### config.mk
export PLATFORM = ihp-sg13g2
export DESIGN_NAME = issue_scheduler
export DESIGN_NICKNAME = d
export VERILOG_FILES = /design/src/rtl/issue_scheduler.sv
export SDC_FILE = /design/constraint.sdc
export NUM_CORES = 1
export LEC_CHECK = 0
export ABC_AREA = 1
export ABC_CLOCK_PERIOD_IN_PS = 5740
export CORE_MARGIN = 25
export CORE_UTILIZATION = 60
export DETAILED_ROUTE_END_ITERATION = 8
export DONT_BUFFER_PORTS = 1
export PLACE_DENSITY_LB_ADDON = 0.25
export SYNTH_ARGS = -nofsm -noshare
export SYNTH_HDL_FRONTEND = slang
export SYNTH_SLANG_ARGS = --single-unit
export TNS_END_PERCENT = 10
### constraint.sdc
create_clock -name clk -period 5.74 [get_ports clk]
set_input_delay 1.148 -clock clk [delete_from_list [all_inputs] [get_ports clk]]
set_output_delay 1.148 -clock clk [all_outputs]
set_load 0.1 [all_outputs]
### src/rtl/issue_scheduler.sv
// Out-of-order issue queue: tracks source readiness per slot, wakes sources on
// writeback broadcast and issues the oldest ready slot through a one-entry issue register.
module issue_scheduler #(
    parameter int IQ_SIZE = 8,
    parameter int PHYS_W  = 6
) (
    input  logic                       clk,
    input  logic                       rst,
    input  logic                       flush,
    input  logic                       alloc_valid,
    input  logic [PHYS_W-1:0]          alloc_rs,
    input  logic [PHYS_W-1:0]          alloc_rt,
    input  logic                       alloc_uses_rs,
    input  logic                       alloc_uses_rt,
    input  logic                       alloc_rs_rdy,
    input  logic                       alloc_rt_rdy,
    output logic                       alloc_ready,
    output logic [$clog2(IQ_SIZE)-1:0] alloc_slot,
    input  logic                       wb_valid,
    input  logic [PHYS_W-1:0]          wb_tag,
    output logic                       issue_valid,
    output logic [$clog2(IQ_SIZE)-1:0] issue_slot,
    input  logic                       issue_ready,
    output logic [$clog2(IQ_SIZE):0]   occupancy
);

    localparam int IDX_W = $clog2(IQ_SIZE);

    logic [IQ_SIZE-1:0]             valid_q, valid_d;
    logic [IQ_SIZE-1:0]             rs_rdy_q, rs_rdy_d;
    logic [IQ_SIZE-1:0]             rt_rdy_q, rt_rdy_d;
    logic [IQ_SIZE-1:0][PHYS_W-1:0] rs_tag_q, rs_tag_d;
    logic [IQ_SIZE-1:0][PHYS_W-1:0] rt_tag_q, rt_tag_d;
    // older_q[i][j] set means slot i was allocated before slot j
    logic [IQ_SIZE-1:0][IQ_SIZE-1:0] older_q, older_d;
    logic                           issue_valid_q, issue_valid_d;
    logic [IDX_W-1:0]               issue_slot_q, issue_slot_d;
    logic [IDX_W:0]                 occ_q, occ_d;

    logic [IQ_SIZE-1:0] eligible;
    logic [IQ_SIZE-1:0] pick;
    logic               any_elig;
    logic [IDX_W-1:0]   pick_idx;
    logic               alloc_fire;
    logic               issue_fire;
    logic               can_load;

    always_comb begin
        alloc_ready = ~&valid_q;
        alloc_slot  = '0;
        for (int i = IQ_SIZE - 1; i >= 0; i--) begin
            if (!valid_q[i]) alloc_slot = IDX_W'(i);
        end
    end

    // A slot wins selection when no other eligible slot is older than it.
    always_comb begin
        eligible = '0;
        pick     = '0;
        pick_idx = '0;
        for (int i = 0; i < IQ_SIZE; i++) begin
            eligible[i] = valid_q[i] & rs_rdy_q[i] & rt_rdy_q[i]
                        & ~(issue_valid_q && (issue_slot_q == IDX_W'(i)));
        end
        for (int i = 0; i < IQ_SIZE; i++) begin
            pick[i] = eligible[i];
            for (int j = 0; j < IQ_SIZE; j++) begin
                if (j != i && eligible[j] && older_q[j][i]) pick[i] = 1'b0;
            end
        end
        any_elig = |eligible;
        for (int i = 0; i < IQ_SIZE; i++) begin
            if (pick[i]) pick_idx = IDX_W'(i);
        end
    end

    always_comb begin
        valid_d       = valid_q;
        rs_rdy_d      = rs_rdy_q;
        rt_rdy_d      = rt_rdy_q;
        rs_tag_d      = rs_tag_q;
        rt_tag_d      = rt_tag_q;
        older_d       = older_q;
        issue_valid_d = issue_valid_q;
        issue_slot_d  = issue_slot_q;
        occ_d         = occ_q;

        alloc_fire = alloc_valid && alloc_ready && !flush;
        issue_fire = issue_valid_q && issue_ready;
        can_load   = !issue_valid_q || issue_ready;

        for (int i = 0; i < IQ_SIZE; i++) begin
            if (wb_valid && valid_q[i]) begin
                if (rs_tag_q[i] == wb_tag) rs_rdy_d[i] = 1'b1;
                if (rt_tag_q[i] == wb_tag) rt_rdy_d[i] = 1'b1;
            end
        end

        if (issue_fire) valid_d[issue_slot_q] = 1'b0;

        if (alloc_fire) begin
            valid_d[alloc_slot]  = 1'b1;
            rs_tag_d[alloc_slot] = alloc_rs;
            rt_tag_d[alloc_slot] = alloc_rt;
            // writeback landing in the allocation cycle must not be missed
            rs_rdy_d[alloc_slot] = !alloc_uses_rs || alloc_rs_rdy || (wb_valid && wb_tag == alloc_rs);
            rt_rdy_d[alloc_slot] = !alloc_uses_rt || alloc_rt_rdy || (wb_valid && wb_tag == alloc_rt);
            for (int j = 0; j < IQ_SIZE; j++) begin
                older_d[alloc_slot][j] = 1'b0;
                older_d[j][alloc_slot] = 1'b1;
            end
            older_d[alloc_slot][alloc_slot] = 1'b0;
        end

        if (can_load) begin
            issue_valid_d = any_elig;
            if (any_elig) issue_slot_d = pick_idx;
        end

        case ({alloc_fire, issue_fire})
            2'b10:   occ_d = occ_q + 1'b1;
            2'b01:   occ_d = occ_q - 1'b1;
            default: occ_d = occ_q;
        endcase

        if (flush) begin
            valid_d       = '0;
            issue_valid_d = 1'b0;
            occ_d         = '0;
        end
    end

    always_ff @(posedge clk or posedge rst) begin
        if (rst) begin
            valid_q       <= '0;
            rs_rdy_q      <= '0;
            rt_rdy_q      <= '0;
            rs_tag_q      <= '0;
            rt_tag_q      <= '0;
            older_q       <= '0;
            issue_valid_q <= 1'b0;
            issue_slot_q  <= '0;
            occ_q         <= '0;
        end else begin
            valid_q       <= valid_d;
            rs_rdy_q      <= rs_rdy_d;
            rt_rdy_q      <= rt_rdy_d;
            rs_tag_q      <= rs_tag_d;
            rt_tag_q      <= rt_tag_d;
            older_q       <= older_d;
            issue_valid_q <= issue_valid_d;
            issue_slot_q  <= issue_slot_d;
            occ_q         <= occ_d;
        end
    end

    assign issue_valid = issue_valid_q;
    assign issue_slot  = issue_slot_q;
    assign occupancy   = occ_q;

endmodule

### ihp-sg13g2_excerpts/config.mk
# Some lines of ihp-sg13g2/config.mk
# A value set with ?= is a default, which the design's own settings replace.
export DONT_USE_CELLS += \
sg13g2_lgcp_1 \
sg13g2_sighold \
sg13g2_slgcp_1 \
sg13g2_dfrbp_2
export IO_PLACER_V ?= Metal2
export IO_PLACER_H ?= Metal3
export MIN_ROUTING_LAYER    ?= Metal2
export MAX_ROUTING_LAYER    ?= Metal5
### ihp-sg13g2_excerpts/tech.lef
# Some lines of ihp-sg13g2/lef/sg13g2_tech.lef
LAYER Metal2
  TYPE ROUTING ;
  DIRECTION VERTICAL ;
  PITCH 0.48 ;
  WIDTH 0.20 ;
END Metal2
LAYER Metal3
  TYPE ROUTING ;
  DIRECTION HORIZONTAL ;
  PITCH 0.42 ;
  WIDTH 0.20 ;
END Metal3
LAYER Metal4
  TYPE ROUTING ;
  DIRECTION VERTICAL ;
  PITCH 0.48 ;
  WIDTH 0.20 ;
END Metal4
LAYER Metal5
  TYPE ROUTING ;
  DIRECTION HORIZONTAL ;
  PITCH 0.42 ;
  WIDTH 0.20 ;
END Metal5
# Some lines of ihp-sg13g2/lef/sg13g2_stdcell.lef
SITE CoreSite
  CLASS CORE ;
  SIZE 0.48 BY 3.78 ;
END CoreSite
### ihp-sg13g2_excerpts/setRC.tcl
# Some lines of ihp-sg13g2/setRC.tcl
# kohm/um and pF/um, for estimates until the routed wires are extracted.
set_layer_rc -layer Metal2 -resistance 2.53519E-03 -capacitance 1.69121E-04
set_layer_rc -layer Metal3 -resistance 1.54329E-03 -capacitance 1.82832E-04
set_layer_rc -layer Metal4 -resistance 6.31424E-04 -capacitance 1.66454E-04
set_layer_rc -layer Metal5 -resistance 6.84051E-04 -capacitance 8.57431E-05
set_wire_rc -signal -resistance 2.07259E-03 -capacitance 1.73072E-04
set_wire_rc -clock -resistance 2.48603E-03 -capacitance 1.44812E-04
### ihp-sg13g2_excerpts/cells.lib
/* Parts of the Liberty data used for synthesis and timing (excerpt, values as in the source). It
   holds, for a selection of cell families, the type with the most total area after synthesis of the
   first run. Some cells of the worst setup path after synthesis of the first run are included.
   Delay tables are given for some arcs of that path. Everything else is left out. */
/* ihp-sg13g2/lib/sg13g2_stdcell_typ_1p20V_25C.lib */
library (sg13g2_stdcell_typ_1p20V_25C) {
  delay_model : table_lookup;
  capacitive_load_unit (1,pf);
  leakage_power_unit : "1pW";
  time_unit : "1ns";
  voltage_unit : "1V";
  nom_temperature : 25;
  nom_voltage : 1.2;
  operating_conditions (sg13g2_stdcell_typ_1p20V_25C) {
    process : 1;
    temperature : 25;
    voltage : 1.2;
  }
  lu_table_template (TIMING_DELAY_7x7ds1) {
    variable_1 : input_net_transition;
    variable_2 : total_output_net_capacitance;
  }
  cell (sg13g2_a21oi_1) {
    area : 9.072;
    cell_leakage_power : 114.477;
    pin (Y) {
      direction : "output";
      function : "!((A1*A2)+B1)";
    }
    pin (A1) {
      direction : "input";
      capacitance : 0.00301392;
    }
    pin (A2) {
      direction : "input";
      capacitance : 0.00304949;
    }
    pin (B1) {
      direction : "input";
      capacitance : 0.00287829;
    }
  }
  cell (sg13g2_buf_8) {
    area : 23.5872;
    pin (X) {
      direction : "output";
      function : "A";
      timing () {
        related_pin : "A";
        timing_sense : positive_unate;
        timing_type : combinational;
        cell_rise (TIMING_DELAY_7x7ds1) {
          index_1 ("0.0186, 0.0966, 0.174, 0.3294, 0.6408, 1.263, 2.5074");
          index_2 ("0.001, 0.1872, 0.312, 0.5184, 0.864, 1.44, 2.4");
          values ( \
            "0.0558704, 0.128711, 0.172578, 0.244419, 0.365035, 0.565099, 0.898737", \
            "0.0936785, 0.167695, 0.211413, 0.283443, 0.403843, 0.604508, 0.938082", \
            "0.118276, 0.194256, 0.23788, 0.309986, 0.430223, 0.630608, 0.964049", \
            "0.153844, 0.234287, 0.277558, 0.348997, 0.468887, 0.668695, 1.00243", \
            "0.202884, 0.292883, 0.335451, 0.406911, 0.526009, 0.725633, 1.05896", \
            "0.269509, 0.377137, 0.419155, 0.489546, 0.608051, 0.806617, 1.13888", \
            "0.359444, 0.487487, 0.536873, 0.606497, 0.725066, 0.923544, 1.25452" \
          );
        }
      }
    }
    pin (A) {
      direction : "input";
      capacitance : 0.00856578;
    }
  }
  cell (sg13g2_dfrbpq_1) {
    area : 48.9888;
    cell_leakage_power : 510.516;
    pin (Q) {
      direction : "output";
      function : "IQ";
    }
    pin (CLK) {
      direction : "input";
      capacitance : 0.00276968;
    }
    pin (D) {
      direction : "input";
      capacitance : 0.00141962;
    }
    pin (RESET_B) {
      direction : "input";
      capacitance : 0.00508666;
    }
    ff (IQ,IQN) {
      clear : "RESET_B'";
      clocked_on : "CLK";
      next_state : "D";
    }
  }
  cell (sg13g2_inv_1) {
    area : 5.4432;
    pin (Y) {
      direction : "output";
      function : "!(A)";
      timing () {
        related_pin : "A";
        timing_sense : negative_unate;
        timing_type : combinational;
        cell_fall (TIMING_DELAY_7x7ds1) {
          index_1 ("0.0186, 0.0966, 0.174, 0.3294, 0.6408, 1.263, 2.5074");
          index_2 ("0.001, 0.0234, 0.039, 0.0648, 0.108, 0.18, 0.3");
          values ( \
            "0.0198838, 0.0721482, 0.106608, 0.163526, 0.258838, 0.417664, 0.68239", \
            "0.0396842, 0.11785, 0.155482, 0.21366, 0.309006, 0.467732, 0.732414", \
            "0.0504068, 0.151895, 0.196172, 0.259858, 0.357974, 0.517016, 0.781368", \
            "0.0639681, 0.20284, 0.259958, 0.33725, 0.447722, 0.613551, 0.87889", \
            "0.0825663, 0.278092, 0.355484, 0.457674, 0.59548, 0.788178, 1.07181", \
            "0.10692, 0.382434, 0.493138, 0.633677, 0.820791, 1.06594, 1.40599", \
            "0.138582, 0.518518, 0.678865, 0.883179, 1.1421, 1.4823, 1.92415" \
          );
        }
      }
    }
    pin (A) {
      direction : "input";
      capacitance : 0.00286745;
    }
  }
  cell (sg13g2_nand2_1) {
    area : 7.2576;
    cell_leakage_power : 81.2456;
    pin (Y) {
      direction : "output";
      function : "!(A*B)";
    }
    pin (A) {
      direction : "input";
      capacitance : 0.00288593;
    }
    pin (B) {
      direction : "input";
      capacitance : 0.00297812;
    }
  }
  cell (sg13g2_o21ai_1) {
    area : 9.072;
    cell_leakage_power : 126.64;
    pin (Y) {
      direction : "output";
      function : "!((A1+A2)*B1)";
    }
    pin (A1) {
      direction : "input";
      capacitance : 0.00337155;
    }
    pin (A2) {
      direction : "input";
      capacitance : 0.0033406;
    }
    pin (B1) {
      direction : "input";
      capacitance : 0.00320963;
    }
  }
}
Word level (Yosys, flattened, before mapping)

Cells that the tools add are included.

Word-level logic and storage cells: 345
Bits in registers: 192
Input port bits: 28

Mux-type cells: 133
$lt $le $gt $ge: 4
Reductions and logical operators: 88
Add/subtract/negate cells: 2
Equality and inequality tests: 27
Bitwise logic cells: 61

Operators by type and width:

| kind                                                                          | number |
|---|---|
| 64-bit bitwise AND                                                            | 9 |
| 64-bit NOT                                                                    | 9 |
| 8-bit demux with 3-bit select                                                 | 9 |
| 6-bit == test                                                                 | 18 |
| 48-bit bitwise mux                                                            | 2 |
| 1-bit two-way mux                                                             | 87 |
| 1-bit logical AND                                                             | 72 |
| 8-bit bitwise OR                                                              | 9 |
| 8-bit two-way mux                                                             | 7 |
| 3-bit two-way mux                                                             | 15 |
| 1-bit bitwise AND                                                             | 24 |
| 6-bit demux with 3-bit select                                                 | 1 |
| 8-bit bitwise mux                                                             | 2 |
| 3-bit == test (second input constant)                                         | 4 |
| 6-bit two-way mux                                                             | 2 |
| 8-bit bitwise AND                                                             | 1 |
| 3-bit by 4-bit less-than comparator with 1-bit output (second input constant) | 2 |
| 4-bit two-way mux                                                             | 2 |
| 1-bit NOT                                                                     | 8 |
| 8-bit NOT                                                                     | 1 |
| 4-bit one-hot mux with 2 select lines                                         | 1 |
| 8-bit AND reduction                                                           | 1 |
| 8-bit OR reduction                                                            | 1 |
| 7-bit two-way mux                                                             | 1 |
| other kinds (16)                                                              | 27 |

Longest topological paths before layout

Gate-level depths: netlist of the first run.

Depth after elaboration: 30
Gate-level depth with buffers: 15

Worst setup path after synthesis of the first run

No wires, ideal clock.

Path type: register -> output
Start: reg valid_q[2]
End: out alloc_slot[2]
Path slack: 3.488 ns
Buffers on the path: 1
Cell stages (with the launch flop): 6
Arrival time: 1.104 ns
Required time: 4.592 ns
Path through: dfrbpq_1 buf_8 nand2_2 nor2_2 inv_1 nor2_1

Cells in the longest elaborated chain, start to end: 3

Ends and longest elaborated chain:

| item                           | RTL line | text |
|---|---|---|
| start: declaration             | 29       | `logic [IQ_SIZE-1:0] valid_q, valid_d;` |
| start signal: assignment       | 145      | `valid_q <= valid_d;` |
| 3-bit two-way mux (3 in a row) | 52       | `if (!valid_q[i]) alloc_slot = IDX_W'(i);` |
| end: declaration               | 18       | `output logic [$clog2(IQ_SIZE)-1:0] alloc_slot,` |

Every way passes these cells.

Final worst setup path of the first run

Start: reg valid_q[1]
End: out alloc_slot[2]

Cells in the longest elaborated chain, start to end: 2

Ends and longest elaborated chain:

| item                           | RTL line |
|---|---|
| 3-bit two-way mux (2 in a row) | 52 |

Every way passes these cells.

The excerpt's cells in the synthesized netlist of the first run

Instances and area:

| cell type                     | number | total area (µm²) |
|---|---|---|
| dfrbpq_1                      | 177    | 8671.0 |
| nand2_1                       | 142    | 1030.6 |
| o21ai_1                       | 112    | 1016.1 |
| a21oi_1                       | 91     | 825.6 |
| buf_8                         | 25     | 589.7 |
| inv_1                         | 107    | 582.4 |
| types not in the excerpt (26) | 378    | 3994.2 |
| all cells                     | 1032   | 16709.5 |

Slew, load and delay along the worst setup path after synthesis of the first run

No wires, ideal clock.

Path type: register -> output
Launch clock arrival: 0.0000 ns

Arc by arc:

| cell type | arc    | edges      | slew at the input (ns) | load (pF) | arc delay (ns) | arrival at the output (ns) |
|---|---|---|---|---|---|---|
| dfrbpq_1  | CLK->Q | rise->rise | 0.0000                 | 0.0087    | 0.1698         | 0.1698 |
| buf_8     | A->X   | rise->rise | 0.0467                 | 0.0213    | 0.0775         | 0.2473 |
| nand2_2   | B->Y   | rise->fall | 0.0254                 | 0.0087    | 0.0525         | 0.2998 |
| nor2_2    | A->Y   | fall->rise | 0.0488                 | 0.0116    | 0.0814         | 0.3811 |
| inv_1     | A->Y   | rise->fall | 0.0723                 | 0.0114    | 0.0662         | 0.4473 |
| nor2_1    | B->Y   | fall->rise | 0.0504                 | 0.1058    | 0.6563         | 1.1037 |

Arrival time: 1.1037 ns
Required time: 4.5920 ns
Path slack: 3.4883 ns

==> impl_results.md, run 1 <==
* Critical path required time at 4.59 ns
* First-pass iteration count of the detailed router at 4
* Antenna violation net count after detailed routing at 0
* Largest net degree at the start of global routing at 19
* Yosys reg bits at 177
* Die width at 217 um
* Die H at 217 um
* Switching power at 0.000738 W
* Max-fanout violation count at 1
* # fillers at 1,311
* TAP cells at 0
* Seq/Total Area, Yosys at 51.9%
* CP delay by family, top: simple AND/OR/NAND/NOR gates
* Clock Sinks at 177
* Initial DRC Count at 509
* Dpl hpwl at 25,200 um
* FP Rows at 43
* Worst Path Max Fanout at 5
* Sequential power share at 56.8%
* Pwr dens at 200 mW/mm^2
* Yosys warning count at 1
* Vias per cell at 6.82
* Most frequent cells in the layout: dfrbpq_1, nand2_1, inv_1
* Total negative slack at 0 ns
* CP Capture Type: output pin
* Hold Fails Final Rpt at 0
* H-Tree Depth at 5
* Final WL at 34,400 um
* Slowest CP cell: nor2_1
* Synth Cell Area at 0.0167 sq mm
* Status: complete, but fails checks
* FMAX at 355 MHz
* Total CTS buffers at 49
* Area Overhead vs Synth at 7.61%
* Failing checks: max-fanout violations
* GPL Wtd Cong at 0.502
* Postcts setup bufs at 0
* Buf/Inv on CP at 1
* Ports at 40
* Post-Synthesis Cells at 1,032
* Critical Path AT at 1.67 ns
* Routed wire length on Metal3 at 15,500 um
* Slew Viols, Final at 0
* Post-Syn Area per Cell at 16.2 sq um
* Area of the multi-input gates at 0.00641 sq mm
* Worst-margin pin slew at 0.965 ns
* Fraction of layout cells with a size suffix above 1 at 9.71%
* Vias in the first global route at 7,492
* Internal power at 0.00285 W
* Vias at 7,656
* Largest stage delay, worst path at 0.72 ns
* CTS max path bufs at 3
* Crit path time final at 2.82 ns
* ANT cells at 0
* Clk slew on worst S/H paths at 0.03 ns
* Core ar. at 0.0270 sq mm
* Layout Nets at 1,138
* Initial antenna violation count at 0
* Total GRT Usage at 9.73%
* Hold_ws at 0.297 ns
* Metal4 wire len at 1620 um
* Post-CTS Hold Fix Bufs at 0
* Overflow after GRT at 0
* Synth unique cells at 32
* Min-delay worst type: flip-flop to flip-flop
* Max_cap viols at 0
* Peak VDD IR at 0.00278 V
* R2R setup slack at 3.11 ns
* CP cell instances: nand2_2, nor2_2, inv_1, nor2_1
* Clk pwr share at 34.6%
* Clk root buf: buf_8
* Tcrit/Tclk final at 49.1%
* Switch share at 20.6%
* Worst setup margin at 2.92 ns
* FF/Latch Area at 0.00867 sq mm
* Max-slew headroom at 61.5%
* Worst skew pair latency at 0.38 ns
* TritonCTS clock tree: built
* CP Launch Type: flip-flop
* Setup violations, final at 0
* Layout Skew at 0.00620 ns
* Combinational group share of total power at 8.6%
* Wire length on Metal2 at 17,200 um
* Most common cell after layout, fill and taps aside: dfrbpq_1
* Kind of critical path: flip-flop to output pin
* Post-Syn Nets at 1,060
* # resized after CTS at 0
* Pre-CTS setup slack at 2.96 ns
* Count of input and output buffers at 0
* Die Area at 0.0470 sq mm
* Initial Util at 61.9%
* Setup repair after global routing missed its margin: false
* First-pass GRT wire length at 52,900 um
* Routed len/inst at 30.6 um
* Static leakage at 670 nW
* DRC viols at 0
==> synth_stat cells <==
| cell | count | area share [%] |
|---|---|---|
| and4_1 | 6 | 0.52 |
| nand3_1 | 28 | 1.5 |
| nor2_1 | 81 | 3.5 |
| nand2_2 | 15 | 0.98 |
| a221oi_1 | 4 | 0.35 |
| nand3b_1 | 1 | 0.076 |
| inv_1 | 107 | 3.5 |
| a21o_1 | 12 | 0.91 |
| nor3_1 | 23 | 1.2 |
| nand2b_1 | 13 | 0.71 |
| inv_4 | 6 | 0.39 |
| o21ai_1 | 112 | 6.1 |
| dfrbpq_1 | 177 | 52 |
| buf_2 | 12 | 0.65 |
| and3_1 | 5 | 0.38 |
| a22oi_1 | 30 | 1.9 |
| xor2_1 | 20 | 1.7 |
| xnor2_1 | 27 | 2.3 |
| buf_1 | 6 | 0.26 |
| buf_4 | 11 | 0.96 |
| nor4_2 | 2 | 0.26 |
| nor2b_1 | 8 | 0.43 |
| buf_8 | 25 | 3.5 |
| nor3_2 | 8 | 0.78 |
| nand2_1 | 142 | 6.2 |
| nor4_1 | 13 | 0.85 |
| nor2_2 | 11 | 0.72 |
| inv_2 | 9 | 0.39 |
| a21oi_1 | 91 | 4.9 |
| a21oi_2 | 8 | 0.69 |
| nand4_1 | 18 | 1.2 |
| inv_8 | 1 | 0.11 |
==> registers in the layout, summed over array words and instances, names as in the netlist <==
| register | count |
|---|---|
| issue_slot | 3 |
| issue_valid | 1 |
| occupancy | 4 |
| older_q | 49 |
| rs_rdy_q | 8 |
| rs_tag_q | 48 |
| rt_rdy_q | 8 |
| rt_tag_q | 48 |
| valid_q | 8 |
==> cell type report <==
class	instances	area share [%]
flip-flops and latches	177	48.2
multi-input cells	678	35.6
clock buffers	49	8.36
inverters	123	4.07
repair buffers	81	3.27
clock inverters	15	0.454
==> power by group through the flow <==
stage	Combinational [W]	Clock (W)	Sequential [W]
floorplan	0.000275	0	0.00203
detailed placement	0.000302	0	0.00205
global placement	0.000292	0	0.00205
CTS	0.000305	0.00124	0.00204
finish	0.000308	0.00124	0.00204
global route	0.000344	0.00130	0.00205
==> worst reg2reg max path: stages (launching register included) <==
cell	delay, ns
dfrbpq_1	0.25
nand2_2	0.11
nor2_2	0.12
inv_1	0.09
nor2_1	0.72
nor3_2	0.21
nand2_1	0.20
buf_1	0.23
buf_1	0.21
buf_1	0.21
nand2_1	0.10
o21ai_1	0.06
==> layer usage <==
metal / part of all wire [%] / global-route usage (%)
Metal2: 50 / 24.3
Metal3: 45 / 15.4
Metal4: 4.7 / 0.184
Metal5: 0.14 / 0
==> path summary, 6_finish.rpt <==
path                                              start                         to  depth (start not counted)
worst max-delay path               valid_q[1]$_DFF_PP0_              alloc_slot[2]                          4
worst min-delay path            rs_tag_q[8]$_DFFE_PP0P_    rs_tag_q[8]$_DFFE_PP0P_                          2
worst max register to register     valid_q[1]$_DFF_PP0_    rs_tag_q[7]$_DFFE_PP0P_                         11
worst min register to register  rs_tag_q[8]$_DFFE_PP0P_    rs_tag_q[8]$_DFFE_PP0P_                          2
max in group asynchronous                           rst  issue_slot[0]$_DFFE_PP0P_                          7
min in group asynchronous                           rst   rt_tag_q[36]$_DFFE_PP0P_                          1
==> logic make-up (layout without fill, tap and decap cells) <==
family / after synthesis / in the layout / synth area share (%)
buffers and inverters: 177 / 268 / 9.77
DFF: 177 / 177 / 51.9
AOI/OAI and AO/OA: 257 / 257 / 14.9
xor gates and xnor gates: 47 / 47 / 4.08
and+or+nand+nor: 374 / 374 / 19.3
==> per-stage QoR <==
step | utilization, % | total power, W | std cells | area, sq um
floorplan | - | 0.00231 | 1032 | 16700
global placement | 60.7 | 0.00234 | 1059 | 16400
detailed placement | 60.7 | 0.00235 | 1059 | 16400
CTS | 66.6 | 0.00359 | 1123 | 18000
global route | 66.6 | 0.00370 | 1123 | 18000
finish | 66.6 | 0.00359 | 1123 | 18000
Note: power is estimated with default switching activity, not from simulation.
==> run 2, diff against run 1 <==
--- a/config.mk
+++ b/config.mk
@@ -6,7 +6,7 @@
 export NUM_CORES = 1
 export LEC_CHECK = 0
 export ABC_AREA = 1
-export ABC_CLOCK_PERIOD_IN_PS = 5740
+export ABC_CLOCK_PERIOD_IN_PS = 2900
 export CORE_MARGIN = 25
 export CORE_UTILIZATION = 60
 export DETAILED_ROUTE_END_ITERATION = 8
==> constraint.sdc (replaced) <==
create_clock -name clk -period 2.9 [get_ports clk]
set_input_delay 0.58 -clock clk [delete_from_list [all_inputs] [get_ports clk]]
set_output_delay 0.58 -clock clk [all_outputs]
set_load 0.1 [all_outputs]
==> impl_results.md, run 2 (synthesis results as in run 1) <==
* Worst-margin pin slew at 0.583 ns (was 0.965 ns)
* Core Util, Final at 66.8% (was 66.6%)
* Critical Path AT at 1.50 ns (was 1.67 ns)
* Most frequent cells in the layout: dfrbpq_1, nand2_1, inv_1 (unchanged)
* Initial DRC Count at 585 (was 509)
* FMAX at 481 MHz
* Pwr dens at 395 mW/mm^2 (was 200 mW/mm^2)
* Area Overhead vs Synth at 7.90% (was 7.61%)
* Max-fanout violation count at 1 (unchanged)
* Initial Util at 61.9% (unchanged)
* DRC viols at 0 (unchanged)
* Slew Viols, Final at 0 (unchanged)
* CP Launch Type: flip-flop (unchanged)
* Crit path time final at 2.08 ns
* Max_cap viols at 0 (unchanged)
* Clock Sinks at 177 (unchanged)
* Post-CTS Hold Fix Bufs at 0 (unchanged)
* CTS max path bufs at 3 (unchanged)
* Layout Nets at 1,143 (was 1,138)
* FP Rows at 43 (unchanged)
* Die Area at 0.0470 sq mm (unchanged)
* Total GRT Usage at 9.90% (was 9.73%)
* Vias in the first global route at 7,382 (was 7,492)
* Count of input and output buffers at 0 (unchanged)
* Vias per cell at 6.80 (was 6.82)
* Initial antenna violation count at 0 (unchanged)
* Dpl hpwl at 25,400 um (was 25,200 um)
* TritonCTS clock tree: built (unchanged)
* Worst r2r src: valid_q[6]$_DFF_PP0_ (was valid_q[1]$_DFF_PP0_)
* Critical path required time at 2.32 ns (was 4.59 ns)
* Final WL at 34,900 um (was 34,400 um)
* Ports at 40 (unchanged)
* CP Capture Type: output pin (unchanged)
* Total negative slack at 0 ns (unchanged)
* Worst setup margin at 0.821 ns (was 2.92 ns)
* Tcrit/Tclk final at 71.7%
* Antenna violation net count after detailed routing at 0 (unchanged)
* Worst Path Max Fanout at 5 (unchanged)
* Total CTS buffers at 49 (unchanged)
* Postcts setup bufs at 0 (unchanged)
* Status: complete, but fails checks (unchanged)
* Setup violations, final at 0 (unchanged)
* H-Tree Depth at 5 (unchanged)
* Fraction of layout cells with a size suffix above 1 at 10.0% (was 9.71%)
* TAP cells at 0 (unchanged)
* Peak VDD IR at 0.00689 V (was 0.00278 V)
* Largest net degree at the start of global routing at 19 (unchanged)
* ANT cells at 0 (unchanged)
* Max reg flops at 49 (unchanged)
* Setup repair after global routing missed its margin: false (unchanged)
* CP delay by family, top: buffers and inverters (was simple AND/OR/NAND/NOR gates)
* Die width at 217 um (unchanged)
* Clk root buf: buf_8 (unchanged)
* Min-delay worst type: primary input to flip-flop (was flip-flop to flip-flop)
* Hold_ws at 0.261 ns (was 0.297 ns)
* Largest stage delay, worst path at 0.39 ns (was 0.72 ns)
* Most common cell after layout, fill and taps aside: dfrbpq_1 (unchanged)
* Routed len/inst at 30.9 um (was 30.6 um)
* GPL Wtd Cong at 0.504 (was 0.502)
* Max-slew headroom at 76.8% (was 61.5%)
* Pre-CTS setup slack at 0.902 ns (was 2.96 ns)
* Slowest CP cell: buf_1 (was nor2_1)
* First-pass iteration count of the detailed router at 5 (was 4)
* Biggest register: older_q (unchanged)
* Critical Path Source: valid_q[1]$_DFF_PP0_ (unchanged)
* Die H at 217 um (unchanged)
* Clk slew on worst S/H paths at 0.03 ns (about the same)
* Min-delay src: flush (was rs_tag_q[8]$_DFFE_PP0P_)
* Kind of critical path: flip-flop to output pin (unchanged)
* Core ar. at 0.0270 sq mm (unchanged)
* Vias at 7,666 (was 7,656)
* CP cell instances: nand2_2, nor2_2, inv_1, nor2_1, buf_1 (was nand2_2, nor2_2, inv_1, nor2_1)
* First-pass GRT wire length at 53,600 um (was 52,900 um)
* Biggest regs: older_q x49, rs_tag_q x48, rt_tag_q x48 (unchanged)
* Buf/Inv on CP at 2 (was 1)
* Worst skew pair latency at 0.37 ns (was 0.38 ns)
* Layout Skew at 0.00619 ns (was 0.00620 ns)
* Hold Fails Final Rpt at 0 (unchanged)
* Overflow after GRT at 0 (unchanged)
* # resized after CTS at 0 (unchanged)
* Failing checks: max-fanout violations (unchanged)
* Static leakage at 677 nW (was 670 nW)
run 2: worst paths after layout:
check,end,slack (ns),cells past startpoint
max in group asynchronous,older_q[42]$_DFFE_PP0P_,1.62,5
worst min register to register,older_q[60]$_DFFE_PP0P_,0.30,2
min in group asynchronous,rt_tag_q[25]$_DFFE_PP0P_,0.43,1
worst max-delay path,alloc_slot[2],0.82,5
worst max register to register,rs_tag_q[8]$_DFFE_PP0P_,0.92,11
worst min-delay path,issue_valid$_DFFE_PP0P_,0.26,1
run 2: area by class of cell:
cell class	count	area, sq um
Clock buffer	49	1500
Clock inverter	15	81.6
Fill cell	1281	8960
Inverter	123	733
Multi-Input combinational cell	678	6410
Sequential cell	177	8670
Timing Repair Buffer	86	635
run 2: metrics by stage:
step	instances	instance area, sq um	power (W)
after global placement	1064	16400	0.00464
after detailed placement	1064	16400	0.00467
final	1128	18000	0.00712
after floorplan	1032	16700	0.00455
after global routing	1128	18000	0.00733
after CTS	1128	18000	0.00712
run 2: per-layer routing:
layer | vias to the layer above | global-route usage [%] | wire [um]
Metal5 | - | 0 | 62
Metal4 | 8 | 0.166 | 1950
Metal3 | 309 | 15.5 | 15500
Metal2 | 3592 | 24.9 | 17400
Metal1 | 3757 | - | -
run 2: power by group:
group	switching [W]	internal [W]	total, W
clock network	0.000813	0.00165	0.00247
registers	0.000301	0.00374	0.00405
logic	0.000355	0.000250	0.000605
==> run 3, diff against run 2 <==
--- a/config.mk
+++ b/config.mk
@@ -6,9 +6,9 @@
 export NUM_CORES = 1
 export LEC_CHECK = 0
 export ABC_AREA = 1
-export ABC_CLOCK_PERIOD_IN_PS = 2900
+export ABC_CLOCK_PERIOD_IN_PS = 1830
 export CORE_MARGIN = 25
-export CORE_UTILIZATION = 60
+export CORE_UTILIZATION = 56
 export DETAILED_ROUTE_END_ITERATION = 8
 export DONT_BUFFER_PORTS = 1
 export PLACE_DENSITY_LB_ADDON = 0.25
==> constraint.sdc (replaced) <==
create_clock -name clk -period 1.83 [get_ports clk]
set_input_delay 0.366 -clock clk [delete_from_list [all_inputs] [get_ports clk]]
set_output_delay 0.366 -clock clk [all_outputs]
set_load 0.1 [all_outputs]
==> impl_results.md, run 3 (synthesis results as in run 1) <==
* Max reg flops at 49 (unchanged)
* Routed len/inst at 30.4 um (was 30.9 um)
* Metal4 wire len at 2220 um (was 1950 um)
* Ports at 40 (unchanged)
* Largest stage delay, worst path at 0.26 ns (was 0.39 ns)
* Clk slew on worst S/H paths at 0.03 ns (about the same)
* H-Tree Depth at 5 (unchanged)
* FMAX at 597 MHz
* Initial antenna violation count at 0 (unchanged)
* Initial Util at 57.2% (was 61.9%)
* CTS max path bufs at 3 (unchanged)
* Dpl hpwl at 26,200 um (was 25,400 um)
* CP Capture Type: output pin (unchanged)
* DRC viols at 0 (unchanged)
* FF/Latch Area at 0.00867 sq mm (unchanged)
* Largest net degree at the start of global routing at 19 (unchanged)
* Most frequent cells in the layout: dfrbpq_1, nand2_1, inv_1 (unchanged)
* Count of input and output buffers at 0 (unchanged)
* Worst-margin pin slew at 0.433 ns (was 0.583 ns)
* Total CTS buffers at 49 (unchanged)
* Static leakage at 790 nW (was 677 nW)
* Overflow after GRT at 0 (unchanged)
* Worst skew pair latency at 0.38 ns (was 0.37 ns)
* CP delay by family, top: buffers and inverters (unchanged)
* Initial DRC Count at 539 (was 585)
* Pwr dens at 616 mW/mm^2 (was 395 mW/mm^2)
* TritonCTS clock tree: built (unchanged)
* Setup violations, final at 0 (unchanged)
* Slowest CP cell: buf_2 (was buf_1)
* Failing checks: max-fanout violations (unchanged)
* Kind of critical path: flip-flop to output pin (unchanged)
* Clock Sinks at 177 (unchanged)
* Peak VDD IR at 0.00803 V (was 0.00689 V)
* Vias in the first global route at 7,646 (was 7,382)
* Cell mode on critical path: nand2_1
* Setup repair after global routing missed its margin: false (unchanged)
* Postcts setup bufs at 0 (unchanged)
* ANT cells at 0 (unchanged)
* Buf/Inv on CP at 2 (unchanged)
* Die width at 223 um (was 217 um)
* Hold Fails Final Rpt at 0 (unchanged)
* Post-CTS Hold Fix Bufs at 0 (unchanged)
* Area Overhead vs Synth at 9.60% (was 7.90%)
* TAP cells at 0 (unchanged)
* CP Launch Type: flip-flop (unchanged)
* Vias per cell at 6.64 (was 6.80)
* R2R setup slack at 0.20 ns (was 0.92 ns)
* Min-delay worst type: primary input to flip-flop (unchanged)
* Total negative slack at 0 ns (unchanged)
* Layout Skew at 0.00730 ns (was 0.00619 ns)
* Final WL at 35,300 um (was 34,900 um)
* Biggest register: older_q (unchanged)
* Vias at 7,711 (was 7,666)
* Max_cap viols at 0 (unchanged)
* GPL Wtd Cong at 0.480 (was 0.504)
* First-pass iteration count of the detailed router at 5 (unchanged)
* Max-fanout violation count at 1 (unchanged)
* Layout Nets at 1,176 (was 1,143)
* CP cell instances: nand2_1, inv_1, nand2_1, a21oi_1, buf_2 (was nand2_2, nor2_2, inv_1, nor2_1, buf_1)
* Wire length on Metal2 at 17,200 um (was 17,400 um)
* Critical Path AT at 1.31 ns (was 1.50 ns)
* Die Area at 0.0496 sq mm (was 0.0470 sq mm)
* Slew Viols, Final at 0 (unchanged)
* Total GRT Usage at 9.70% (was 9.90%)
* Status: complete, but fails checks (unchanged)
* Clk root buf: buf_8 (unchanged)
* Critical path required time at 1.46 ns (was 2.32 ns)
* Area of the multi-input gates at 0.00641 sq mm (unchanged)
* Crit path time final at 1.67 ns
* Worst Path Max Fanout at 5 (unchanged)
* Routed wire length on Metal3 at 15,700 um (was 15,500 um)
* FP Rows at 45 (was 43)
* Most common cell after layout, fill and taps aside: dfrbpq_1 (unchanged)
* Fraction of layout cells with a size suffix above 1 at 10.4% (was 10.0%)
* First-pass GRT wire length at 54,000 um (was 53,600 um)
* Biggest regs: older_q x49, rs_tag_q x48, rt_tag_q x48 (unchanged)
* Core ar. at 0.0292 sq mm (was 0.0270 sq mm)
* Tcrit/Tclk final at 91.5%
* # fillers at 1,503 (was 1,281)
* Max-slew headroom at 82.7% (was 76.8%)
* Total chip power at 0.0113 W (was 0.00712 W)
* Die H at 223 um (was 217 um)
* Antenna violation net count after detailed routing at 0 (unchanged)
==> run 3: cell types whose count changed in the layout (fill, tap and decap cells not counted) <==
cell and delta:
inv_2 -1, buf_8 +1, buf_1 +25, inv_4 +1, buf_4 +2, buf_2 +5
==> run 3: per-layer routing <==
layer | global-route usage (%) | part of all wire [%]
Metal2 | 24.1 | 49
Metal3 | 15.5 | 45
Metal4 | 0.251 | 6.3
Metal5 | 0 | 0.30
==> run 3: stage by stage <==
| step | hold WS [ns] | worst slack, ns | area [sq um] | util (%) | std cells |
|---|---|---|---|---|---|
| floorplan | 0.265 | 0.0593 | 16700 | - | 1032 |
| global route | 0.0000537 | 0.00825 | 18300 | 62.7 | 1161 |
| finish | 0.0413 | 0.156 | 18300 | 62.7 | 1161 |
| CTS | 0.0210 | 0.00552 | 18300 | 62.6 | 1161 |
| detailed placement | 0.287 | 0.229 | 16700 | 57.2 | 1097 |
| global placement | 0.282 | 0.237 | 16700 | 57.2 | 1097 |
==> run 3: worst register-to-register path, stage delays in order (launching register included) <==
cell and delay, ns:
dfrbpq_1 0.23, nand2_1 0.09, nor2_2 0.07, a21oi_2 0.09
nand2_2 0.14, nor3_2 0.15, inv_2 0.09, nor2_2 0.07
buf_1 0.21, buf_1 0.21, nor2_1 0.06, a21oi_1 0.07
==> run 3: layout make-up <==
cell class / instances / share of cell area [%]
Clock buffer: 49 / 8.21
Clock inverter: 15 / 0.446
Inverter: 123 / 4.02
Sequential cell: 177 / 47.3
Timing Repair Buffer: 119 / 4.99
Multi-Input combinational cell: 678 / 35.0
==> run 3: worst paths after layout <==
| path | from | end | cells past startpoint |
|---|---|---|---|
| worst max-delay path | valid_q[5]$_DFF_PP0_ | alloc_slot[1] | 5 |
| worst min-delay path | flush | issue_valid$_DFFE_PP0P_ | 1 |
| worst max register to register | valid_q[5]$_DFF_PP0_ | rt_tag_q[43]$_DFFE_PP0P_ | 11 |
| worst min register to register | older_q[17]$_DFFE_PP0P_ | older_q[17]$_DFFE_PP0P_ | 2 |
| max in group asynchronous | rst | rs_tag_q[8]$_DFFE_PP0P_ | 4 |
| min in group asynchronous | rst | rt_tag_q[31]$_DFFE_PP0P_ | 1 |
==> run 3: report_power, final <==
part,total [W],internal [W],switching [W]
Combinational,0.00116,0.000411,0.000749
Sequential,0.00622,0.00593,0.000286
Clock,0.00389,0.00262,0.00127
Total,0.0113,0.00896,0.00231
==> run 3: timing repair <==
action,4_1_cts,5_1_grt
setup endpoints to repair,0,3
hold endpoints to repair,0,0
resized for setup,0,3
